**config.mk**
```make
export PLATFORM = asap7
export DESIGN_NAME = game_step_scheduler
export DESIGN_NICKNAME = d
export VERILOG_FILES = /design/src/rtl/game_step_scheduler.sv
export SDC_FILE = /design/constraint.sdc
export NUM_CORES = 1
export LEC_CHECK = 0
export ABC_AREA = 0
export BUFFER_PORTS_ARGS = -buffer_cell BUFx2_ASAP7_75t_R
export CAP_MARGIN = 15
export CORE_MARGIN = 1.5
export CORE_UTILIZATION = 30
export CORNER = BC
export CTS_BUF_LIST = BUFx4_ASAP7_75t_R
export CTS_CLUSTER_DIAMETER = 30
export DETAILED_ROUTE_END_ITERATION = 7
export GPL_TIMING_DRIVEN = 1
export MAX_ROUTING_LAYER = M5
export SLEW_MARGIN = 20
export SYNTH_ARGS = -nofsm -noshare
export SYNTH_HDL_FRONTEND = slang
export SYNTH_SLANG_ARGS = --single-unit
```
**constraint.sdc**
```tcl
# times in ps, capacitances in fF
create_clock -name clk -period 265 [get_ports clk]
set_clock_uncertainty 5 [all_clocks]
set_input_delay 26.5 -clock clk [delete_from_list [all_inputs] [get_ports clk]]
set_output_delay 26.5 -clock clk [all_outputs]
set_load 2 [all_outputs]
```
**src/rtl/game_step_scheduler.sv**
```systemverilog
// Frame-paced game-step scheduler with run/pause/halt control.
// Define SNAKE_SPEEDUP_EN to shorten the step interval as tail_count grows.
module game_step_scheduler #(
  parameter int H_LAST       = 639,
  parameter int V_LAST       = 479,
  parameter int BASE_FRAMES  = 8,
  parameter int MIN_FRAMES   = 2,
  parameter int SPEEDUP_STEP = 4,
  parameter int TAIL_W       = 6
) (
  input  logic              clk,
  input  logic              reset,
  input  logic [9:0]        x_in,
  input  logic [9:0]        y_in,
  input  logic              start,
  input  logic              pause,
  input  logic              game_over,
  input  logic              game_won,
  input  logic [TAIL_W-1:0] tail_count,
  output logic              step,
  output logic              game_rst,
  output logic [1:0]        state,
  output logic [3:0]        frames_per_step
);

  localparam logic [1:0] S_IDLE   = 2'd0;
  localparam logic [1:0] S_RUN    = 2'd1;
  localparam logic [1:0] S_PAUSED = 2'd2;
  localparam logic [1:0] S_HALT   = 2'd3;

  logic       match;
  logic       match_q;
  logic       frame_end;
  logic       ended;
  logic [3:0] frame_cnt;
  logic [3:0] target;

  assign match     = (x_in == 10'(H_LAST)) && (y_in == 10'(V_LAST));
  assign frame_end = match & ~match_q;
  assign ended     = game_over | game_won;

`ifdef SNAKE_SPEEDUP_EN
  localparam int SHIFT = $clog2(SPEEDUP_STEP);
  logic [TAIL_W-1:0] tail_div;
  int                diff;

  assign tail_div = tail_count >> SHIFT;

  // Subtract in signed int so long tails saturate at the floor instead of wrapping.
  always_comb begin
    diff   = BASE_FRAMES - int'(tail_div);
    target = 4'(BASE_FRAMES);
    if (diff < MIN_FRAMES) target = 4'(MIN_FRAMES);
    else                   target = 4'(diff);
  end
`else
  logic unused_tail;
  assign unused_tail = ^tail_count;
  assign target      = 4'(BASE_FRAMES);
`endif

  always_ff @(posedge clk) begin
    if (reset) begin
      state           <= S_IDLE;
      step            <= 1'b0;
      game_rst        <= 1'b0;
      frames_per_step <= 4'(BASE_FRAMES);
      frame_cnt       <= '0;
      match_q         <= 1'b0;
    end else begin
      match_q  <= match;
      step     <= 1'b0;
      game_rst <= 1'b0;
      case (state)
        S_IDLE: begin
          if (start) begin
            state           <= S_RUN;
            frame_cnt       <= '0;
            frames_per_step <= target;
          end
        end
        S_RUN: begin
          if (ended) begin
            state     <= S_HALT;
            frame_cnt <= '0;
          end else if (pause) begin
            state <= S_PAUSED;
          end else if (frame_end) begin
            if (frame_cnt == frames_per_step - 4'd1) begin
              frame_cnt       <= '0;
              step            <= 1'b1;
              frames_per_step <= target;
            end else begin
              frame_cnt <= frame_cnt + 4'd1;
            end
          end
        end
        S_PAUSED: begin
          if (ended) begin
            state     <= S_HALT;
            frame_cnt <= '0;
          end else if (pause) begin
            state <= S_RUN;
          end
        end
        default: begin
          if (start) begin
            state    <= S_IDLE;
            game_rst <= 1'b1;
          end
        end
      endcase
    end
  end

endmodule

```
==> results summary, run 1 <==
The number of sinks driven by the clock tree is 9. The routability congestion estimate is between 0.5 and 0.6. The placement-stage cell area came out at about 13 sq um. The number of port buffers is 29. The number of CTS-inserted buffers is 3. The flow ran to the end, and the final reports show no timing, DRC or antenna violations.

The sequential area share after synthesis came out at approximately 26%. TritonCTS built the clock tree. The number of cells after detailed placement came out at 164.

For hold timing, the worst endpoint is frame_cnt[0]. The number of warnings printed during yosys synthesis is 1. The peak per-stage delay on the critical path came out at 70 ps. Measured against its own limit, the worst slew margin works out to between 70% and 80%. Relative to the synthesized area, the layout overhead comes to 34.1%. After synthesis the netlist holds a flip-flop and latch count of 9.

The via count came out at ~900. After detailed routing, the number of remaining DRC violations is 0. The count of pins over their slew limit came out at 0. The fraction of the cycle the final worst path needs is 74.1%. The via count of the first global-routing pass is ~950.

In this run the biggest area consumer among cell types represents about 26% of the synthesized area. The synthesized netlist contains 30 unique library cells. The summed negative setup slack over all endpoints is 0 ps.

The smallest clock period supported by the final layout is computed as between 150 and 200 ps. The die covers 77.8 sq um. The filler cell count is 185. The critical path goes through INVx8 -> OR3x1 -> OR5x1 -> AO21x1 -> AO32x1. The average routed wire per standard cell came out at 1.36 um. Setup repair after global routing left no endpoint under its margin. The count of cells along the worst register-to-register path is 5. The path type of the worst min-delay path is input port to flip-flop. After routing the design area is roughly 14 sq um. Summing every instance area after synthesis gives roughly 10 sq um.

The region available for standard cell placement spans around 33 sq um. STA classifies the critical path endpoint as a flip-flop. The net count of the finished layout is 160. The clock transition at the register clock pins on the worst setup and hold paths after CTS came out at 10 ps. At the later pin of the worst-skew pair, clock insertion delay measures about 35 ps. The worst setup path is launched from a flip-flop. The cell count after synthesis came out at 96. The worst slack at placement came out at approximately 66 ps.

The cell taking the most area after synthesis is DFFHQNx1_ASAP7_75t_R. The measured slew at the worst slew-check pin came out at roughly 80 ps. The half-perimeter wire length of the detailed placement result came out at about 200 um. The post-route total power came out at around 150 uW.

Pin placement for this block handled 40 I/O pins. The maximum clock frequency came out at a little over 5000 MHz. The startpoint identified for the worst hold timing path is reset.

The effective utilization at floorplan is a little under a third. The worst vdd rail ir drop came out at 4.66 mV. The worst hold path stage count came out at 3. The total number of H-tree levels is 1. The number of gates resized after CTS is 0. Averaged over all synthesized cells, the footprint is ~0.11 sq um. The violation count after the first detailed-routing iteration is 19. The maximum fanout along the worst path is 8. For this design, the slowest cell found on the critical path is DFFHQNx1_ASAP7_75t_R. The final count of negative-setup-slack endpoints is 0. The share of cells above drive strength 1 is between 30% and 40%. The dominant register cell in the synthesized netlist is DFFHQNx1_ASAP7_75t_R.

The first-pass iteration count of the detailed router is 2. The number of core rows is 21. The count of antenna diodes in the layout is 0. The endpoint required time on the critical path came out at 293 ps.

The analysis attributes to cell leakage a power of 0.00717 uW. The endpoint of the most critical register-to-register path is frame_cnt[1]. The max-cap violation count came out at 0. The first global-routing pass estimated just under 400 um of wire. The height of the die is approximately 8.8 um.

The final standard cell count with taps included and fillers excluded came out at between 150 and 200. Yosys attributes the largest share of cell area to DFFHQNx1_ASAP7_75t_R, INVx1_ASAP7_75t_R, AND4x1_ASAP7_75t_R. The cell sitting at the root of the clock tree is a BUFx4_ASAP7_75t_R.

The critical path arrival is between 200 and 250 ps. The power density relative to cell area came out at approximately 11000 nW/um^2. The final antenna-violating net count came out at 0. The die is between 8 and 9 um wide.

Entering global routing, the biggest net connects 9 pins. The worst register-to-register path begins at state[1]. The critical path in this run is classified as flip-flop to flip-flop. The minimum setup slack among reg-to-reg paths came out at 69 ps. The count of endpoints failing hold in the final timing report is 0. The average vias per placed instance came out at between 5 and 6. For this run, the total global-route usage over all layers was measured as between 5 and 6%.

The total wire length after detailed routing came out at roughly 230 um. Summed over all layers, the global routing overflow is 0. The maximum clock insertion buffer count is 2.

The slack of the critical path came out at ~70 ps. For this run, asynchronously set or reset flops after synthesis account for 0%.
## how the worst max path moves through the flow
stage               slack [ps]  depth (start not counted)           end  startpoint
finish                      69                          5  frame_cnt[1]    state[1]
global route                65                          5  frame_cnt[1]    state[1]
CTS                         70                          5  frame_cnt[1]    state[1]
detailed placement          66                          5  frame_cnt[1]    state[1]
global placement            68                          5  frame_cnt[1]    state[1]
floorplan                   92                          6  frame_cnt[1]    state[1]
## sequential cells by signal (all words and copies together), names as in the netlist
name / cells
frame_cnt: 4
game_rst: 1
match_q: 1
state: 2
step: 1
## report_power, final
group	internal [uW]	total, uW	switching [uW]
sequential	53.5	57.7	4.20
clock	35.8	53.9	18.1
combinational	20.8	40.9	20.1
## Yosys cell counts (2+ instances only)
master and number:
BUFx2_ASAP7_75t_R 4, AOI21x1_ASAP7_75t_R 2, INVx1_ASAP7_75t_R 22, OA21x2_ASAP7_75t_R 2
AO21x1_ASAP7_75t_R 7, OR2x2_ASAP7_75t_R 2, NOR2x1_ASAP7_75t_R 6, AND3x1_ASAP7_75t_R 3
OR3x1_ASAP7_75t_R 5, OR4x1_ASAP7_75t_R 3, AND4x1_ASAP7_75t_R 8, OR5x1_ASAP7_75t_R 2
NAND2x1_ASAP7_75t_R 5, DFFHQNx1_ASAP7_75t_R 9
## cell families after synthesis
group / synth area share, %
buffers and inverters: 15.8
AO/OA/AOI/OAI: 22.5
AND/OR/NAND/NOR: 35.0
flip-flops: 25.8
other: 0.861
## cell usage in the layout, fill, tap and decap left out
cell                  instances
AO21x1_ASAP7_75t_R            7
DFFHQNx1_ASAP7_75t_R          9
AO22x1_ASAP7_75t_R            1
AND2x2_ASAP7_75t_R            1
OA21x2_ASAP7_75t_R            2
INVx2_ASAP7_75t_R             1
AND4x1_ASAP7_75t_R            8
OA211x2_ASAP7_75t_R           1
AO32x1_ASAP7_75t_R            1
AND5x1_ASAP7_75t_R            1
TIEHIx1_ASAP7_75t_R           1
INVx8_ASAP7_75t_R             1
AOI211x1_ASAP7_75t_R          1
AOI21x1_ASAP7_75t_R           2
BUFx2_ASAP7_75t_R            30
AO31x2_ASAP7_75t_R            1
AND3x1_ASAP7_75t_R            3
OR4x1_ASAP7_75t_R             3
OR2x2_ASAP7_75t_R             2
NAND2x1_ASAP7_75t_R           5
BUFx4_ASAP7_75t_R             4
TIELOx1_ASAP7_75t_R           3
NOR3x1_ASAP7_75t_R            1
OR5x1_ASAP7_75t_R             2
INVx1_ASAP7_75t_R            22
AOI221x1_ASAP7_75t_R          1
AOI22x1_ASAP7_75t_R           1
NOR2x1_ASAP7_75t_R            6
OAI21x1_ASAP7_75t_R           1
OR3x1_ASAP7_75t_R             5
## per-layer routing
metal / vias to the layer above / track usage [%] / wire length (um)
M1: 382 / - / -
M3: 50 / 7.16 / 100
M5: 0 / 2.39 / 17
M7: - / - / 0
M6: 0 / - / 0
M4: 19 / 2.01 / 24
M2: 426 / 7.58 / 88
## per-stage QoR
stage | hold slack (ps) | util, %
detailed placement | 31.4 | 40.1
CTS | 9.51 | 41.6
finish | 9.61 | 41.6
global route | 10.1 | 41.6
floorplan | 16.2 | -
global placement | 31.4 | 40.1
## area by class of cell
class	count	area (sq um)	area share (%)
flip-flops and latches	9	2.62	19.3
multi-input cells	56	5.85	42.9
tie cells	4	0.175	1.28
repair buffers	30	2.19	16.0
inverters	24	1.17	8.56
clock buffers	4	0.408	2.99
well taps	42	1.22	8.98
## what timing repair did
item | CTS | global route
endpoints found under the hold margin | 2 | 0
hold buffers | 1 | 0
setup buffers | 0 | 0
## worst max-delay path: cells and delay by family (launching register included)
family,cells,cell delay (ps)
AO/OA/AOI/OAI,2,41
buffers and inverters,1,10
flip-flops,1,70
AND/OR/NAND/NOR,2,65
No activity file was read; power rests on OpenSTA's default activity.
==> run 2: changes to the inputs <==
- clock period: 265 -> 200 ps (I/O delays scaled with it)
==> results summary, run 2 (same netlist as run 1, synthesis figures left out) <==
Summed over all layers, the routed wires come to ~230 um. The total I/O pin count is 40. Setup violations remaining at the end of the flow were counted as 0. The die covers a little under 80 sq um. The wire length of the first global-routing pass came out at approximately 370 um. The half-perimeter wire length of the detailed placement result came out at 205 um. The summed negative setup slack over all endpoints came out at 0 ps. TritonCTS built the clock tree. The max-cap violation count is 0. The effective utilization at floorplan came out at a little under a third. The startpoint identified for the worst register-to-register timing path is state[1]. The routed length on M2 came out at around 90 um. The kind of launch point of the worst setup path is a flip-flop.

For this design the total switching power over the nets is 55.8 uW. The register with the most flip-flops in the layout has 4 of them. The critical path arrival is between 200 and 250 ps. Combinational cells account for 29.1% of the total power. The clock period could shrink to ~180 ps. Setup repair after global routing left no endpoint under its margin. The area growth from synthesis to layout came out at 35.6%. The total global routing overflow is 0. In the layout the commonest cells are BUFx2_ASAP7_75t_R, INVx1_ASAP7_75t_R, DFFHQNx1_ASAP7_75t_R, AND4x1_ASAP7_75t_R, AO21x1_ASAP7_75t_R.

The power density relative to cell area is around 15000 nW/um^2. The largest individual stage delay along the critical path comes from the cell OR5x1_ASAP7_75t_R. On the final layout, the worst hold slack is ~2.9 ps. The count of cells along the worst register-to-register path came out at 6. The number of core rows came out at 21. The path class of the tightest hold or removal check is input port to flip-flop.

The library cell used most frequently in the layout, excluding fill and tap cells, is BUFx2_ASAP7_75t_R. The share of cells above drive strength 1 is about 34%. After clock tree synthesis, the repair step resized 0 gates. The peak per-stage delay on the critical path came out at around 43 ps. Buffers placed on the I/O ports in this run total 29. The endpoint required time on the critical path is approximately 230 ps. The highest metal layer used by the detailed router is M5. The count of pins over their slew limit came out at 0.

The critical path is of the flip-flop to flip-flop type. The largest register by flop count is frame_cnt. The root buffer cell chosen for the clock tree is BUFx4_ASAP7_75t_R. The max-slew headroom at the worst pin came out at slightly below 90%.

The number of CTS-inserted buffers came out at 3. The maximum clock frequency came out at between 5000 and 6000 MHz. The net total in the final layout is about 160. The largest registers in the layout are frame_cnt: 4 flops, state: 2 flops. The repair_antennas step left the layout with diodes totalling 0.

The flow ran to the end, and the final reports show no timing, DRC or antenna violations. The sum of M4 wire segment lengths after detailed routing came out at 26 um. The worst setup path is captured at a flip-flop. The design internal power came out at between 100 and 150 uW. In this run the static leakage power is around 0.0074 uW. The routability congestion estimate is 0.543. The endpoint of the most critical register-to-register path is frame_cnt[1]. The height of the die is just under 9 um. The M3 wire length came out at approximately 90 um. The clock latency at the later pin of the worst-skew pair is between 30 and 40 ps. The fraction of the cycle the final worst path needs is approximately 88%.

The number of buffers inserted to repair setup after CTS is 0. The residual DRC count came out at 0. The maximum fanout along the worst path came out at 8. The violation count after the first detailed-routing iteration is 25. The net switching fraction of the power came out at between 20% and 30%.

The via count of the first global-routing pass is between 800 and 900. The critical path goes through BUFx6f -> INVx8 -> OR3x1 -> OR5x1 -> AO21x1 -> AO32x1. Per report_power, the clock group accounts for between 30% and 40% of the total. The minimum setup slack among reg-to-reg paths came out at 24 ps.

The via count is just under 900. The measured slew at the worst slew-check pin is 41.2 ps. VDD sags by at most 5.83 mV. The average vias per placed instance is around 5.3. The die extent in x is between 8 and 9 um.

The largest net degree at the start of global routing is 9. The startpoint identified for the worst hold timing path is reset. After detailed routing, the average wire length per cell comes to around 1.3 um. The number of sinks driven by the clock tree came out at 9.

The core region area came out at approximately 33 sq um. The detail route stage leaves a number of antenna-violating nets equal to 0. CTS built an H-tree with a depth of 1.

The first-pass iteration count of the detailed router came out at 2. The path with the worst hold slack has its endpoint at frame_cnt[0]. The count of endpoints failing hold in the final timing report came out at 0. The sequential share of power is between 30% and 40%.

The global router's overall resource usage came out at under 10%. The maximum clock insertion buffer count came out at 2. The clock transition at the register clock pins on the worst setup and hold paths after CTS came out at ~10 ps. The worst hold path stage count came out at 3.
==> run 2: cell types whose count changed in the layout (fill, tap and decap cells not counted) <==
| cell | change |
|---|---|
| BUFx6f_ASAP7_75t_R | +1 |
==> run 2: power by group through the flow <==
stage          clock network, uW  logic, uW  registers, uW
4_1_cts                     72.1       59.2           73.1
2_1_floorplan                  0       40.3           74.9
3_3_place_gp                   0       57.8           75.1
3_5_place_dp                   0       58.6           75.1
6_report                    70.6       59.0           73.1
5_1_grt                     75.1       61.7           73.1
==> run 2: what timing repair did <==
action / CTS / global route
endpoints found under the hold margin: 3 / 0
hold buffers: 1 / 0
endpoints found under the setup margin: 0 / 0
==> run 2: routing by layer <==
layer / up-vias / global-route usage (%)
M7: - / -
M6: 0 / -
M5: 0 / 2.77
M4: 18 / 2.16
M3: 58 / 6.40
M2: 435 / 7.38
M1: 384 / -
==> run 2: stage by stage <==
stage | cells | setup slack [ps] | util, % | power, uW | area [sq um]
global route | 170 | 21.3 | 42.1 | 210 | 13.8
floorplan | 98 | 26.5 | - | 115 | 10.2
finish | 170 | 24.1 | 42.1 | 203 | 13.8
detailed placement | 165 | 20.7 | 40.6 | 134 | 13.3
global placement | 165 | 21.8 | 40.6 | 133 | 13.3
CTS | 170 | 25.2 | 42.1 | 204 | 13.8
==> run 2: worst max-delay path, delay by kind of cell (launching register included) <==
family                 cells  cell delay, ps
and+or+nand+nor            2              62
AOI/OAI and AO/OA          2              41
DFF                        1              38
buffers and inverters      2              25
==> run 2: worst max-delay path by stage <==
stage | slack, ps | from | end | cells after the start
after detailed placement | 21 | state[1] | frame_cnt[1] | 6
final | 24 | state[1] | frame_cnt[1] | 6
after global placement | 22 | state[1] | frame_cnt[1] | 6
after global routing | 21 | state[1] | frame_cnt[1] | 6
after floorplan | 27 | state[1] | frame_cnt[1] | 6
after CTS | 25 | state[1] | frame_cnt[1] | 6
==> run 2: cell type report <==
| cell class | instances | area [sq um] |
|---|---|---|
| clock buffer | 4 | 0.408 |
| fill | 187 | 19.0 |
| inverter | 24 | 1.17 |
| multi-input combinational | 56 | 5.85 |
| sequential | 9 | 2.62 |
| tap | 42 | 1.22 |
| tie | 4 | 0.175 |
| timing repair buffer | 31 | 2.33 |
==> run 3: changes to the inputs <==
--- a/config.mk
+++ b/config.mk
@@ -17,4 +17,5 @@
 export GPL_TIMING_DRIVEN = 1
 export MAX_ROUTING_LAYER = M5
+export RECOVER_POWER = 100
 export SLEW_MARGIN = 20
 export SYNTH_ARGS = -nofsm -noshare
==> constraint.sdc (replaced) <==
# times in ps, capacitances in fF
create_clock -name clk -period 200 [get_ports clk]
set_clock_uncertainty 5 [all_clocks]
set_input_delay 10 -clock clk [delete_from_list [all_inputs] [get_ports clk]]
set_output_delay 10 -clock clk [all_outputs]
set_load 2 [all_outputs]
==> results summary, run 3 (same netlist as run 1, synthesis figures left out) <==
The run finished with clean final reports. The maximum clock frequency came out at around 5500 MHz. The routing layer with the top usage in global route is M2. The largest registers in the layout are frame_cnt: 4 flops, state: 2 flops.

The first global-routing pass estimated ~400 um of wire. The initial utilization of the core area, before any placement, comes to 31.0%. Max-cap violations in this run came to 0. The M3 track demand over resource came out at ~7%. The number of cells after detailed placement came out at around 170. The number of gates resized after CTS came out at 0. The clock passes through at most 2 buffers. The core region area is between 30 and 40 sq um. The largest net degree at the start of global routing came out at 8. The power density relative to cell area is between 10000 and 15000 nW/um^2.

Routability-driven placement finished with a final weighted congestion of between 0.5 and 0.6. The register with the most flip-flops in the layout has 4 of them. The tree is rooted in a BUFx4_ASAP7_75t_R. The overall die area is about 78 sq um. The share of cells above drive strength 1 is 35.1%. For this block, the routed nets add up to ~240 um of wire.

The library cell used most frequently in the layout, excluding fill and tap cells, is BUFx2_ASAP7_75t_R. After detailed routing, the number of vias per cell comes to around 5.3. The end-of-flow core utilization is between 40% and 50%. The repair_antennas step left the layout with diodes totalling 0.

The M2 track utilization from global routing is around 7.9%. Counting every sink on the clock net gives 9. The violation count after the first detailed-routing iteration is 20. The endpoint required time on the critical path is approximately 220 ps.

The total I/O pin count came out at 40. The final standard cell count with taps included and fillers excluded came out at ~170. The worst vdd rail ir drop is 5.50 mV. The detailed router placed between 900 and 1000 vias in this run. Summed over all layers, the global routing overflow is 0. The average routed wire per standard cell came out at roughly 1.4 um. In this run the tightest slew margin relative to its limit is between 80% and 90%. The residual DRC count came out at 0.

The largest register by flop count is frame_cnt. The global routing usage on M4 is 1.95%. Setup violations remaining at the end of the flow were counted as 0. Setup repair after global routing left no endpoint under its margin. The min-delay analysis places its worst path in the category input port to flip-flop. From bottom edge to top edge, the die measures 8.82 um.

The summed negative setup slack over all endpoints is 0 ps. Of all nets on the critical path, the largest fanout is 7. The static leakage is 0.00740 uW.

For the worst setup path, the data arrival time is around 200 ps. The library cells used most frequently in the layout, excluding fill and tap cells, are BUFx2_ASAP7_75t_R, INVx1_ASAP7_75t_R, DFFHQNx1_ASAP7_75t_R, AND4x1_ASAP7_75t_R, AO21x1_ASAP7_75t_R. STA classifies the critical path endpoint as a flip-flop.

From synthesis to final layout, the design area changed by 37.0%. The slack of the critical path came out at 17.9 ps. The via count of the first global-routing pass came out at between 900 and 1000. The clock transition at the register clock pins on the worst setup and hold paths after CTS came out at 11 ps. STA classifies the critical path startpoint as a flip-flop.

Measured along the x axis, the die boundary spans 8.82 um. The count of pins over their slew limit is 0. The kind of critical path is flip-flop to flip-flop. The measured slew at the worst slew-check pin came out at around 55 ps.

The final critical path time including I/O delays and setup is about 180 ps. Buffers placed on the I/O ports in this run total 29. The global router's overall resource usage is between 5 and 6%. Once detailed placement completed, the half-perimeter wirelength came to a little over 200 um. The count of endpoints failing hold in the final timing report came to 0.

The number of core rows is 21. The clock latency at the later pin of the worst-skew pair came out at ~35 ps. The detail route stage leaves a number of antenna-violating nets equal to 0. The CTS tree is built. The fraction of the cycle the final worst path needs came out at about 90%.

In this run, CTS created clock tree buffers numbering 3. The first detailed-routing pass took 3 iterations. The net total in the final layout is about 160. OpenSTA, run right after detailed placement, puts the worst setup slack at between 15 and 20 ps.

The total number of H-tree levels came out at 1.
run 3: path summary, 6_finish.rpt:
check                     from            to  depth (start not counted)  slack (ps)
setup / recovery      state[1]  frame_cnt[1]                          5          18
hold / removal           reset  frame_cnt[0]                          4           4
setup reg to reg      state[1]  frame_cnt[1]                          5          18
hold reg to reg   frame_cnt[3]  frame_cnt[3]                          1          32
run 3: area by class of cell:
| type | count | area [sq um] |
|---|---|---|
| Tap cell | 42 | 1.22 |
| Inverter | 24 | 1.15 |
| Clock buffer | 4 | 0.408 |
| Multi-Input combinational cell | 56 | 5.85 |
| Sequential cell | 9 | 2.62 |
| Tie cell | 4 | 0.175 |
| Timing Repair Buffer | 34 | 2.49 |
| Fill cell | 176 | 18.8 |
run 3: layer usage:
layer	routed length, um	up-vias
M3	100	51
M6	0	0
M7	0	-
M2	91	450
M1	-	390
M4	25	21
M5	20	0
run 3: per-stage QoR:
step / hold slack (ps) / cell area, sq um / power (uW)
6_report: 4.45 / 13.9 / 206
5_1_grt: 6.02 / 13.9 / 212
4_1_cts: 5.02 / 14.0 / 207
3_5_place_dp: 18.7 / 13.3 / 134
3_3_place_gp: 18.4 / 13.3 / 134
2_1_floorplan: -0.266 / 10.2 / 115
run 3: timing repair:
item | 4_1_cts | 5_1_grt
hold endpoints to repair | 5 | 0
hold buffers | 3 | 0
setup buffers | 0 | 0
run 3: power by group:
part           internal, uW  switching [uW]
combinational          29.6            30.1
clock                  47.4            25.3
sequential             70.8            2.88
total                   148            58.3
run 3: worst max-delay path, cell delays in order, from the launching register on:
cell and delay (ps):
DFFHQNx1_ASAP7_75t_R 59, BUFx2_ASAP7_75t_R 28, AND3x1_ASAP7_75t_R 34, AO21x1_ASAP7_75t_R 19, AO21x1_ASAP7_75t_R 11, AO32x1_ASAP7_75t_R 17
